$ cat config.mk
export PLATFORM = ihp-sg13g2
export DESIGN_NAME = ex_operand_stage
export DESIGN_NICKNAME = d
export VERILOG_FILES = /design/src/rtl/mymips_pkg.sv /design/src/rtl/fwd_mux.sv /design/src/rtl/ex_operand_stage.sv
export SDC_FILE = /design/constraint.sdc
export NUM_CORES = 1
export LEC_CHECK = 0
export BUFFER_PORTS_ARGS = -buffer_cell sg13g2_buf_2
export CORE_MARGIN = 24
export CORE_UTILIZATION = 54
export CTS_CLUSTER_DIAMETER = 150
export DETAILED_ROUTE_END_ITERATION = 8
export GPL_TIMING_DRIVEN = 1
export PLACE_DENSITY = 0.93
export SLEW_MARGIN = 20
export SYNTH_ARGS = -nofsm -noshare
export SYNTH_HDL_FRONTEND = slang
export SYNTH_HIERARCHICAL = 1
export SYNTH_SLANG_ARGS = --single-unit
$ cat constraint.sdc
create_clock -name clk -period 1.6 [get_ports clk]
set_input_delay 0.32 -clock clk [delete_from_list [all_inputs] [get_ports clk]]
set_output_delay 0.32 -clock clk [all_outputs]
set_load 0.1 [all_outputs]
$ cat src/rtl/mymips_pkg.sv
// Shared types for the myMIPS 16-bit pipeline:
// widths, ALU command encoding and the ID/EX bundle.
package mymips_pkg;

  localparam int DATA_W = 16;
  localparam int REG_AW = 3;
  localparam int HCNT_W = 16;

  typedef enum logic [2:0] {
    CMD_ADD = 3'b000,
    CMD_SUB = 3'b001,
    CMD_SLL = 3'b010,
    CMD_GT  = 3'b011,
    CMD_SRL = 3'b100,
    CMD_AND = 3'b101,
    CMD_OR  = 3'b110,
    CMD_EQ  = 3'b111
  } alu_cmd_t;

  typedef struct packed {
    logic              valid;
    logic [REG_AW-1:0] rs;
    logic [REG_AW-1:0] rt;
    logic [DATA_W-1:0] rs_val;
    logic [DATA_W-1:0] rt_val;
    logic [DATA_W-1:0] imm;
    logic              use_imm;
    alu_cmd_t          cmd;
    logic [REG_AW-1:0] rd;
    logic              wr_en;
    logic              is_load;
  } id_ex_t;

endpackage

$ cat src/rtl/fwd_mux.sv
// Operand forward select: r0 reads zero,
// MEM result beats WB data, else register-file value.
module fwd_mux #(
  parameter int DATA_W = 16,
  parameter int REG_AW = 3
) (
  input  logic [REG_AW-1:0] r_i,
  input  logic [DATA_W-1:0] v_i,
  input  logic              mem_fwd_en_i,
  input  logic [REG_AW-1:0] mem_rd_i,
  input  logic [DATA_W-1:0] mem_res_i,
  input  logic              wb_wr_en_i,
  input  logic [REG_AW-1:0] wb_rd_i,
  input  logic [DATA_W-1:0] wb_data_i,
  output logic [DATA_W-1:0] val_o
);

  logic is_zero;
  logic mem_hit;
  logic wb_hit;

  assign is_zero = (r_i == '0);
  assign mem_hit = mem_fwd_en_i && (mem_rd_i == r_i);
  assign wb_hit  = wb_wr_en_i && (wb_rd_i == r_i);

  always_comb begin
    val_o = v_i;
    if (is_zero)      val_o = '0;
    else if (mem_hit) val_o = mem_res_i;
    else if (wb_hit)  val_o = wb_data_i;
  end

endmodule

$ cat src/rtl/ex_operand_stage.sv
// EX front end: ID/EX register, MEM/WB operand
// forwarding, load-use bubbles and ALU input drive.
module ex_operand_stage #(
  parameter int DATA_W = mymips_pkg::DATA_W,
  parameter int REG_AW = mymips_pkg::REG_AW
) (
  input  logic              clk,
  input  logic              rst_n,
  input  logic              id_valid,
  output logic              id_ready,
  input  logic [REG_AW-1:0] id_rs,
  input  logic [REG_AW-1:0] id_rt,
  input  logic [DATA_W-1:0] id_rs_val,
  input  logic [DATA_W-1:0] id_rt_val,
  input  logic [DATA_W-1:0] id_imm,
  input  logic              id_use_imm,
  input  logic [2:0]        id_cmd,
  input  logic [REG_AW-1:0] id_rd,
  input  logic              id_wr_en,
  input  logic              id_is_load,
  input  logic              mem_fwd_en,
  input  logic [REG_AW-1:0] mem_rd,
  input  logic [DATA_W-1:0] mem_res,
  input  logic              wb_wr_en,
  input  logic [REG_AW-1:0] wb_rd,
  input  logic [DATA_W-1:0] wb_data,
  input  logic              ex_hold,
  input  logic              flush,
  output logic [DATA_W-1:0] alu_op1,
  output logic [DATA_W-1:0] alu_op2,
  output logic [2:0]        alu_cmd,
  output logic              ex_valid,
  output logic [REG_AW-1:0] ex_rd,
  output logic              ex_wr_en,
  output logic              ex_is_load,
  output logic [15:0]       hazard_cnt
);
  import mymips_pkg::*;

  id_ex_t q, d;

  logic [DATA_W-1:0] rs_fwd;
  logic [DATA_W-1:0] rt_fwd;
  logic              rs_dep;
  logic              rt_dep;
  logic              hazard;
  logic              bubble;
  logic [15:0]       hcnt_q;
  logic [15:0]       hcnt_d;

  fwd_mux #(
    .DATA_W(DATA_W),
    .REG_AW(REG_AW)
  ) u_fwd_rs (
    .r_i         (q.rs),
    .v_i         (q.rs_val),
    .mem_fwd_en_i(mem_fwd_en),
    .mem_rd_i    (mem_rd),
    .mem_res_i   (mem_res),
    .wb_wr_en_i  (wb_wr_en),
    .wb_rd_i     (wb_rd),
    .wb_data_i   (wb_data),
    .val_o       (rs_fwd)
  );

  fwd_mux #(
    .DATA_W(DATA_W),
    .REG_AW(REG_AW)
  ) u_fwd_rt (
    .r_i         (q.rt),
    .v_i         (q.rt_val),
    .mem_fwd_en_i(mem_fwd_en),
    .mem_rd_i    (mem_rd),
    .mem_res_i   (mem_res),
    .wb_wr_en_i  (wb_wr_en),
    .wb_rd_i     (wb_rd),
    .wb_data_i   (wb_data),
    .val_o       (rt_fwd)
  );

  assign rs_dep = (id_rs == q.rd);
  assign rt_dep = !id_use_imm && (id_rt == q.rd);

  assign hazard = q.valid && q.is_load && q.wr_en
               && (q.rd != '0) && id_valid
               && (rs_dep || rt_dep);

  assign id_ready = !hazard && !ex_hold;
  assign bubble   = !flush && !ex_hold && hazard;

  always_comb begin
    d = q;
    if (flush) begin
      d.valid = 1'b0;
    end else if (ex_hold) begin
      // refresh so a WB write landing during the stall survives
      d.rs_val = rs_fwd;
      d.rt_val = rt_fwd;
    end else if (hazard) begin
      d.valid   = 1'b0;
      d.wr_en   = 1'b0;
      d.is_load = 1'b0;
    end else if (id_valid && id_ready) begin
      d.valid   = 1'b1;
      d.rs      = id_rs;
      d.rt      = id_rt;
      d.rs_val  = id_rs_val;
      d.rt_val  = id_rt_val;
      d.imm     = id_imm;
      d.use_imm = id_use_imm;
      d.cmd     = alu_cmd_t'(id_cmd);
      d.rd      = id_rd;
      d.wr_en   = id_wr_en;
      d.is_load = id_is_load;
    end else begin
      d.valid = 1'b0;
      d.wr_en = 1'b0;
    end
  end

  always_comb begin
    hcnt_d = hcnt_q;
    if (bubble && (hcnt_q != 16'hFFFF)) begin
      hcnt_d = hcnt_q + 16'd1;
    end
  end

  always_ff @(posedge clk or negedge rst_n) begin
    if (!rst_n) begin
      q      <= '0;
      hcnt_q <= '0;
    end else begin
      q      <= d;
      hcnt_q <= hcnt_d;
    end
  end

  assign alu_op1    = rs_fwd;
  assign alu_op2    = q.use_imm ? q.imm : rt_fwd;
  assign alu_cmd    = q.cmd;
  assign ex_valid   = q.valid;
  assign ex_rd      = q.rd;
  assign ex_wr_en   = q.valid && q.wr_en;
  assign ex_is_load = q.valid && q.is_load;
  assign hazard_cnt = hcnt_q;

endmodule
==> impl_metrics.toml, run 1 <==
[run_status]
status = "finished with violations"
violations = "max-fanout violations, negative setup slack"

[critical_path]
reg2reg_slack_ns = -0.49
cp_max_fo = 5
critPathArrivalTime_ns = 2.31
start_kind = "flip-flop"
crit_path_end_kind = "flip-flop"
worstSetupPathType = "flip-flop to flip-flop"
required_ns = 1.81

[clock_tree]
cts_buffers = 17
htreeDepth = 4
clockBufferDepth = 2
cts_root_buf = "buf_4"
clkLatencyLatePin_ns = 0.34
clk_pin_slew_ns = 0.04
cts_tree = "done"
cts_sinks = 80
cts_hold_buf = 0

[power]
seq_power_share = 0.369
power.density_nw_per_um2 = 642.9
p_leak_nw = 349.1
ir_drop_mv = 12.27
p_comb_frac = 0.466
intPower_w = 0.005919
power_frac_clock = 0.165
p_switching_w = 0.003037
p_sw_frac = 0.3391

[synth]
yosysUniqueCellTypes = 29
seq_area_frac_synth = 0.4215
synth_area_per_cell_sq_um = 16.14
syn_area_sq_um = 9299
syn_nets = 684
ys_seq_elements = 80
yosysWarnings = 5
synthCells = 576

[floorplan]
rows = 34
die_w_microns = 179.2
pin_count = 166
tap-cell-count = 0
dieArea_sq_um = 32120
initial_core_util = 0.5521
die_h_microns = 179.2
coreArea_sq_um = 16840

[routing]
first_pass_iters = 5
drc_errors = 0
wire_per_inst_microns = 38.79
wl_microns = 34290
drt-initial-drc-count = 843
ant_nets = 0
vias = 6426
via_per_inst = 7.269

[finish]
fin_nets = 979
final_cell_area_sq_um = 13930
n_antenna_cell = 0
syn2layout_area_growth_pct = 49.82
multi_input_area_sq_um = 4977
seqCellArea_sq_um = 3935
drive_gt1_frac = 0.3518
finish.utilization = 0.8272
stdcell_count = 884
fillers = 513

[global_routing]
grt_max_degree = 17
grt_pass1_wl_microns = 45790
antenna_found_initial = 0
grt-ovfl-total = 0
track_usage = 0.1307
grt_pass1_vias = 5932

[place]
gp_congestion = 0.5901
pre_cts_ws_ns = -0.1987
dpl-instance-area_sq_um = 12790
dpl.hpwl_microns = 23780
portBuffers = 165
dp_cells = 810

[sta]
period_needed_ns = 2.092
fin_ws_ns = -0.4917
final_hold_viol_count = 0
period_share = 1.307
fmax_ghz = 0.4781
setup_viol = 34
finClkSkew_ns = 0.005734
worst_slew_pin_slew_ns = 0.3889
drv_fanout = 1
drv_slew = 0
relSlewSlack = 0.8449
rsz0062_at_grt = "true"

[run]
maxCapViolations = 0

[hold_path]
hold_class = "primary input to flip-flop"
==> per-layer routing <==
layer	vias up	routed length, microns	global-route usage
Metal2	2952	14970	0.3304
Metal4	41	5730	0.02805
Metal3	721	13430	0.1846
Metal1	2712	-	-
Metal5	-	162	0
==> layout make-up <==
cell class                 count  share of cell area
multi-input combinational    403              0.3573
clock buffer                  32             0.03595
timing repair buffer         331              0.3095
inverter                      38             0.01485
sequential                    80              0.2825
==> synth_stat cells (all sizes together) <==
| cell type | number | area, sq um |
|---|---|---|
| inv | 38 | 206.8 |
| nand2b | 32 | 290.3 |
| nand4 | 14 | 152.4 |
| nor2b | 2 | 18.14 |
| a221oi | 32 | 464.5 |
| and4 | 3 | 43.55 |
| a22oi | 32 | 347.2 |
| nor3 | 38 | 344.7 |
| mux2 | 46 | 834.6 |
| a21o | 4 | 50.80 |
| dfrbpq | 80 | 3919 |
| or2 | 2 | 18.14 |
| nor2 | 39 | 283.0 |
| buf | 55 | 537.1 |
| nand2 | 3 | 21.77 |
| and3 | 33 | 419.1 |
| and2 | 39 | 353.8 |
| o21ai | 2 | 18.14 |
| or4 | 4 | 58.06 |
| xnor2 | 20 | 290.3 |
| a21oi | 33 | 299.4 |
| nor4 | 5 | 65.32 |
| xor2 | 14 | 203.2 |
| or3 | 1 | 12.70 |
| nand3 | 5 | 45.36 |
==> cells by family after synthesis <==
logic type,count (synthesis),synth area share
buffers and inverters,93,0.08001
AND/OR/NAND/NOR,220,0.2287
flip-flops,80,0.4215
multiplexers,46,0.08977
AO/OA/AOI/OAI,103,0.1269
XOR/XNOR,34,0.05308
==> layout by cell type, fill, tap and decap left out, types with 8 or more instances in the layout <==
master / n
inv_1: 38
nand4_1: 14
a221oi_1: 32
mux2_1: 30
nor3_2: 33
nor2_2: 18
buf_2: 157
a21oi_1: 32
buf_8: 33
a22oi_1: 32
and2_1: 39
dfrbpq_1: 71
mux2_2: 16
buf_1: 131
xnor2_1: 20
and3_1: 33
xor2_1: 14
nor2_1: 21
buf_16: 34
nand2b_1: 32
buf_4: 8
dfrbpq_2: 9
==> power groups by stage <==
stage | clock network, W | registers, W | logic [W]
5_1_grt | 0.00155 | 0.00333 | 0.00430
6_report | 0.00148 | 0.00331 | 0.00417
3_3_place_gp | 0 | 0.00329 | 0.00371
4_1_cts | 0.00144 | 0.00329 | 0.00395
2_1_floorplan | 0 | 0.00325 | 0.00201
3_5_place_dp | 0 | 0.00331 | 0.00380
==> flip-flops by register name, indices dropped and copies added, names as in the netlist <==
name	count
ex_rd	3
q	57
ex_valid	1
hazard_cnt	16
alu_cmd	3
==> worst paths after layout <==
kind / end / cells past startpoint / from
worst max-delay path: q[25] / 19 / q[58]
worst min-delay path: q[15] / 2 / id_imm[6]
worst max register to register: q[25] / 19 / q[58]
worst min register to register: hazard_cnt[6] / 1 / hazard_cnt[6]
max in group asynchronous: q[41] / 3 / rst_n
min in group asynchronous: hazard_cnt[2] / 1 / rst_n
==> worst max-delay path: stages (launching register included) <==
cell	delay (ns)
dfrbpq_2	0.21
xor2_1	0.12
or4_1	0.22
buf_8	0.10
buf_8	0.07
a221oi_1	0.22
nor3_2	0.09
buf_1	0.08
buf_1	0.07
buf_1	0.06
buf_1	0.06
buf_1	0.06
buf_1	0.06
buf_1	0.07
buf_1	0.07
buf_1	0.07
buf_1	0.06
buf_1	0.06
a22oi_1	0.09
nand2b_1	0.11
==> metrics by stage <==
| stage | total power [W] | TNS [ns] | hold slack [ns] |
|---|---|---|---|
| floorplan | 0.005263 | -1.846 | 0.2855 |
| global placement | 0.006993 | -2.953 | 0.2779 |
| detailed placement | 0.007103 | -4.501 | 0.2945 |
| CTS | 0.008670 | -8.103 | 0.1566 |
| global route | 0.009176 | -13.89 | 0.1286 |
| finish | 0.008956 | -11.11 | 0.1660 |
==> timing repair <==
item,in CTS,in global routing
setup buffers,25,21
gates resized for setup,20,43
pin swaps,30,29
endpoints found under the setup margin,33,38
No activity file was read; power rests on OpenSTA's default activity.
==> inputs of run 2 (changes only) <==
--- a/config.mk
+++ b/config.mk
@@ -7,11 +7,12 @@
 export LEC_CHECK = 0
 export BUFFER_PORTS_ARGS = -buffer_cell sg13g2_buf_2
 export CORE_MARGIN = 24
-export CORE_UTILIZATION = 54
+export CORE_UTILIZATION = 55
+export CTS_BUF_LIST = sg13g2_buf_2 sg13g2_buf_4 sg13g2_buf_8
 export CTS_CLUSTER_DIAMETER = 150
 export DETAILED_ROUTE_END_ITERATION = 8
 export GPL_TIMING_DRIVEN = 1
-export PLACE_DENSITY = 0.93
+export PLACE_DENSITY = 0.94
 export SLEW_MARGIN = 20
 export SYNTH_ARGS = -nofsm -noshare
 export SYNTH_HDL_FRONTEND = slang
==> run 2 against run 1 <==
The run still ends with max-fanout violations, negative setup slack unresolved; critical path type is now flip-flop to output pin; die area down 1.3%; largest power group unchanged; worst setup slack improved by 0.12 ns; combinational power down 2%.
==> impl_metrics.toml, run 2 (synthesized netlist as in run 1, its figures left out) <==
[power]
seq_power_share = 0.368
ir_drop_mv = 7.597
p_sw_frac = 0.3367
p_switching_w = 0.003019
p_comb_frac = 0.456
power_frac_clock = 0.176
intPower_w = 0.005949
p_leak_nw = 322.5
power.density_nw_per_um2 = 650.6

[critical_path]
cp_slowest_stage_delay_ns = 0.28
start_kind = "flip-flop"
crit_family = "simple AND/OR/NAND/NOR gates"
crit_path_end_kind = "output pin"
path_buf_inv = 2
required_ns = 1.28
worstSetupPathType = "flip-flop to output pin"
critPathArrivalTime_ns = 1.65
reg2reg_from = "q[60]"
cp_max_fo = 8
crit_chain = "xor2_1, or4_1, buf_8, a221oi_1, nor3_2, mux2_2, buf_16"
cpMaxStageDelayCell = "or4_1"
critPathLaunch = "q[57]"

[clock_tree]
clk_pin_slew_ns = 0.04
clkLatencyLatePin_ns = 0.35
cts_sinks = 80
cts_tree = "done"
htreeDepth = 4
cts_hold_buf = 0
cts_buffers = 17
cts_root_buf = "buf_4"
clockBufferDepth = 2

[hold_path]
hold_class = "primary input to flip-flop"
hold_start = "id_imm[9]"

[run]
maxCapViolations = 0

[sta]
setup_viol = 33
relSlewSlack = 0.7967
fin_ws_ns = -0.3726
finClkSkew_ns = 0.007435
fmax_ghz = 0.5069
drv_fanout = 1
period_needed_ns = 1.973
timing.hold.ws_ns = 0.1659
tns_ns = -9.414
worst_slew_pin_slew_ns = 0.5097
drv_slew = 0
final_hold_viol_count = 0
period_share = 1.233
rsz0062_at_grt = "true"

[finish]
final_common_cell = "buf_2"
top_register = "q"
fillers = 436
n_antenna_cell = 0
finish.utilization = 0.8526
drive_gt1_frac = 0.3724
syn2layout_area_growth_pct = 48.23
layout_common_cells = "buf_2, buf_1, dfrbpq_1, and2_1, inv_1"
fin_nets = 965
largest_reg_flops = 57

[routing]
drt-initial-drc-count = 867
vias = 6469
drc_errors = 0
first_pass_iters = 5
via_per_inst = 7.436
wire_per_inst_microns = 39.56
wl_microns = 34420
ant_nets = 0

[run_status]
violations = "max-fanout violations, negative setup slack"
status = "finished with violations"

[floorplan]
die_h_microns = 178.0
initial_core_util = 0.5752
rows = 33
dieArea_sq_um = 31690
die_w_microns = 178.0
tap-cell-count = 0
pin_count = 166
coreArea_sq_um = 16170

[global_routing]
antenna_found_initial = 0
grt-ovfl-total = 0
grt_pass1_vias = 5952
grt_pass1_wl_microns = 46980
track_usage = 0.1365
grt_max_degree = 17

[place]
portBuffers = 165
dpl.hpwl_microns = 23340
gp_congestion = 0.6006
run 2: cell types whose count changed in the layout (fill, tap and decap cells not counted):
cell,delta
nor2_2,-10
buf_16,-1
buf_1,-34
nor4_2,+3
buf_4,+3
nor2_1,+10
nor4_1,-3
buf_2,+22
buf_8,-4
run 2: cell type report:
class	count	area [sq um]	area share
Sequential cell	80	3935	0.2855
Timing Repair Buffer	317	4140	0.3004
Multi-Input combinational cell	403	4973	0.3608
Clock buffer	32	528.0	0.03830
Inverter	38	206.8	0.01501
run 2: per-stage QoR:
step | std cells | total power, W | cell area [sq um] | setup WS, ns
6_report | 870 | 0.008968 | 13780 | -0.3726
3_5_place_dp | 802 | 0.007068 | 12700 | -0.1898
3_3_place_gp | 802 | 0.006958 | 12700 | -0.1334
5_1_grt | 870 | 0.009196 | 13780 | -0.4575
2_1_floorplan | 576 | 0.005263 | 9526 | -0.1115
4_1_cts | 852 | 0.008704 | 13480 | -0.3632
run 2: metal layers:
metal / GRT usage / vias to the layer above / wire (microns)
Metal3: 0.1929 / 702 / 13660
Metal1: - / 2679 / -
Metal2: 0.3467 / 3067 / 15260
Metal5: 0 / - / 113
Metal4: 0.02699 / 21 / 5386
run 2: worst reg2reg max path, stage delays in order, from the launching register on:
cell and delay, ns:
dfrbpq_2 0.22, xor2_1 0.12, or4_1 0.29, buf_2 0.13, a221oi_1 0.24, nor3_2 0.14
buf_1 0.10, a22oi_1 0.11, nand2b_1 0.11
run 2: power by group through the flow:
stage	registers, W	clock network, W	logic (W)
global route	0.00332	0.00164	0.00423
CTS	0.00328	0.00153	0.00389
detailed placement	0.00330	0	0.00376
global placement	0.00328	0	0.00368
floorplan	0.00325	0	0.00201
finish	0.00330	0.00158	0.00409
run 2: final timing paths:
| path | to | cells after the start | slack [ns] |
|---|---|---|---|
| max in group asynchronous | q[25] | 3 | 0.87 |
| min in group asynchronous | q[16] | 1 | 0.23 |
| max reg2reg | q[44] | 8 | 0.01 |
| max | alu_op2[3] | 7 | -0.37 |
| min reg2reg | hazard_cnt[2] | 1 | 0.32 |
| min | q[18] | 2 | 0.17 |
run 2: repair_timing:
action / 4_1_cts / 5_1_grt
gates resized for setup: 23 / 26
setup buffers: 18 / 18
pin swaps: 36 / 36
setup endpoints to repair: 33 / 88
==> inputs of run 3 (changes only) <==
--- a/config.mk
+++ b/config.mk
@@ -7,12 +7,13 @@
 export LEC_CHECK = 0
 export BUFFER_PORTS_ARGS = -buffer_cell sg13g2_buf_2
 export CORE_MARGIN = 24
-export CORE_UTILIZATION = 55
+export CORE_UTILIZATION = 39
 export CTS_BUF_LIST = sg13g2_buf_2 sg13g2_buf_4 sg13g2_buf_8
 export CTS_CLUSTER_DIAMETER = 150
 export DETAILED_ROUTE_END_ITERATION = 8
 export GPL_TIMING_DRIVEN = 1
-export PLACE_DENSITY = 0.94
+export HOLD_SLACK_MARGIN = 0.03
+export PLACE_DENSITY = 0.73
 export SLEW_MARGIN = 20
 export SYNTH_ARGS = -nofsm -noshare
 export SYNTH_HDL_FRONTEND = slang
==> run 3 against run 2 <==
The flow still finishes with violations (max-fanout violations, negative setup slack); via count decreased by 17%; sequential power about the same; worst setup slack improved by 0.12 ns; clock skew about the same; final cell count increased by 1.0%; sequential cell count unchanged; critical path depth increased by 1; first-iteration DRC count decreased by 61%; global-route usage decreased by 4.7 points; core utilization decreased by 26 points.
==> impl_metrics.toml, run 3 (synthesized netlist as in run 1, its figures left out) <==
[finish]
layout_common_cells = "buf_2, buf_1, dfrbpq_1, and2_1, inv_1"
top_register = "q"
fin_nets = 974
fillers = 1217
n_antenna_cell = 0
stdcell_count = 879
syn2layout_area_growth_pct = 49.19
drive_gt1_frac = 0.3641
final_common_cell = "buf_2"
largest_reg_flops = 57

[global_routing]
grt-ovfl-total = 0
track_usage = 0.08923
grt_pass1_vias = 5606
antenna_found_initial = 0
grt_pass1_wl_microns = 41230
grt_max_degree = 17

[floorplan]
tap-cell-count = 0
coreArea_sq_um = 23300
die_w_microns = 202.4
die_h_microns = 202.4
rows = 40
pin_count = 166
initial_core_util = 0.3991
dieArea_sq_um = 40970

[clock_tree]
cts_sinks = 80
htreeDepth = 4
clk_pin_slew_ns = 0.03
cts_tree = "done"
cts_root_buf = "buf_8"
clockBufferDepth = 2
cts_buffers = 17
clkLatencyLatePin_ns = 0.23

[power]
intPower_w = 0.005975
power_frac_clock = 0.174
power.total_w = 0.008744
p_sw_frac = 0.3165
p_leak_nw = 713.9
seq_power_share = 0.375
p_switching_w = 0.002768
ir_drop_mv = 10.60
p_comb_frac = 0.452
power.density_nw_per_um2 = 630.3

[place]
portBuffers = 165
pre_cts_ws_ns = -0.1326
dp_cells = 822
dpl.hpwl_microns = 22720
gp_congestion = 0.5781

[critical_path]
critPathArrivalTime_ns = 1.53
reg2reg_to = "q[26]"
cp_max_fo = 8
reg2reg_slack_ns = -0.19
cp_slowest_stage_delay_ns = 0.25
rr_worst_depth = 17
crit_path_end_kind = "output pin"
crit_chain = "xor2_1, or4_1, buf_2, buf_8, a221oi_1, nor3_2, mux2_2, buf_16"
required_ns = 1.28
worstSetupPathType = "flip-flop to output pin"
crit_family = "simple AND/OR/NAND/NOR gates"
path_buf_inv = 3
reg2reg_from = "q[59]"
start_kind = "flip-flop"
cpMaxStageDelayCell = "or4_1"

[run]
maxCapViolations = 0

[routing]
first_pass_iters = 6
wire_per_inst_microns = 31.63
wl_microns = 27800
top_layer = "Metal5"
drt-initial-drc-count = 336
ant_nets = 0
wl_metal2_microns = 13340
vias = 5347
dr_wl_metal3_microns = 13220
metal4WireLength_microns = 1165
drc_errors = 0
via_per_inst = 6.083

[hold_path]
hold_class = "primary input to flip-flop"
holdPathStages = 3
whs_endpoint = "q[0]"
hold_start = "id_is_load"

[sta]
rsz0062_at_grt = "true"
setup_viol = 33
worst_slew_pin_slew_ns = 0.4159
tns_ns = -5.172
period_needed_ns = 1.852
fin_ws_ns = -0.2521
timing.hold.ws_ns = 0.2585
relSlewSlack = 0.8341
drv_slew = 0
drv_fanout = 1
finClkSkew_ns = 0.007585
fmax_ghz = 0.5399
period_share = 1.158
final_hold_viol_count = 0

[run_status]
violations = "max-fanout violations, negative setup slack"
status = "finished with violations"
-- run 3: cell types whose count changed in the layout (fill, tap and decap cells not counted), moves of 5 or more --
cell,delta
nor3_1,+5
buf_1,+9
nor2_2,+7
buf_2,-10
nor3_2,-5
buf_4,+8
nor2_1,-7
-- run 3: routing by layer --
layer	global-route usage	vias to the layer above
Metal1	-	2706
Metal2	0.2035	2450
Metal3	0.1549	184
Metal4	0.003616	7
Metal5	0	-
-- run 3: worst max path at each step --
stage	startpoint	end	cells past startpoint
global route	q[59]	q[26]	17
finish	q[59]	alu_op2[8]	8
detailed placement	wb_rd[0]	alu_op2[14]	8
CTS	q[59]	alu_op2[8]	8
global placement	wb_rd[0]	alu_op2[2]	8
floorplan	wb_rd[2]	q[46]	7
-- run 3: worst min-delay path, delay by kind of cell --
kind	cells	cell delay, ns
buffers and inverters	1	0.06
AOI/OAI and AO/OA	1	0.04
and+or+nand+nor	1	0.04
-- run 3: cell type report --
cell class | count | area (sq um) | area share
inverters | 38 | 206.8 | 0.01491
clock buffers | 32 | 537.1 | 0.03871
flip-flops and latches | 80 | 3930 | 0.2833
multi-input cells | 403 | 4930 | 0.3553
repair buffers | 326 | 4269 | 0.3077
-- run 3: stage by stage --
stage / instance area [sq um] / utilization
5_1_grt: 13870 / 0.5955
4_1_cts: 13700 / 0.5880
6_report: 13870 / 0.5955
2_1_floorplan: 9526 / -
3_5_place_dp: 12900 / 0.5539
3_3_place_gp: 12900 / 0.5536
-- run 3: repair_timing --
item                       in CTS  in global routing
pin swaps                      23                 16
setup buffers                  20                  5
hold buffers                    0                  0
setup endpoints to repair      32                 35
resized for setup              20                 24
-- run 3: power by group through the flow --
stage               sequential [W]  combinational [W]  clock, W
global placement           0.00329            0.00375         0
finish                     0.00328            0.00395   0.00152
global route               0.00330            0.00412   0.00162
CTS                        0.00328            0.00388   0.00153
floorplan                  0.00325            0.00201         0
detailed placement         0.00330            0.00377         0
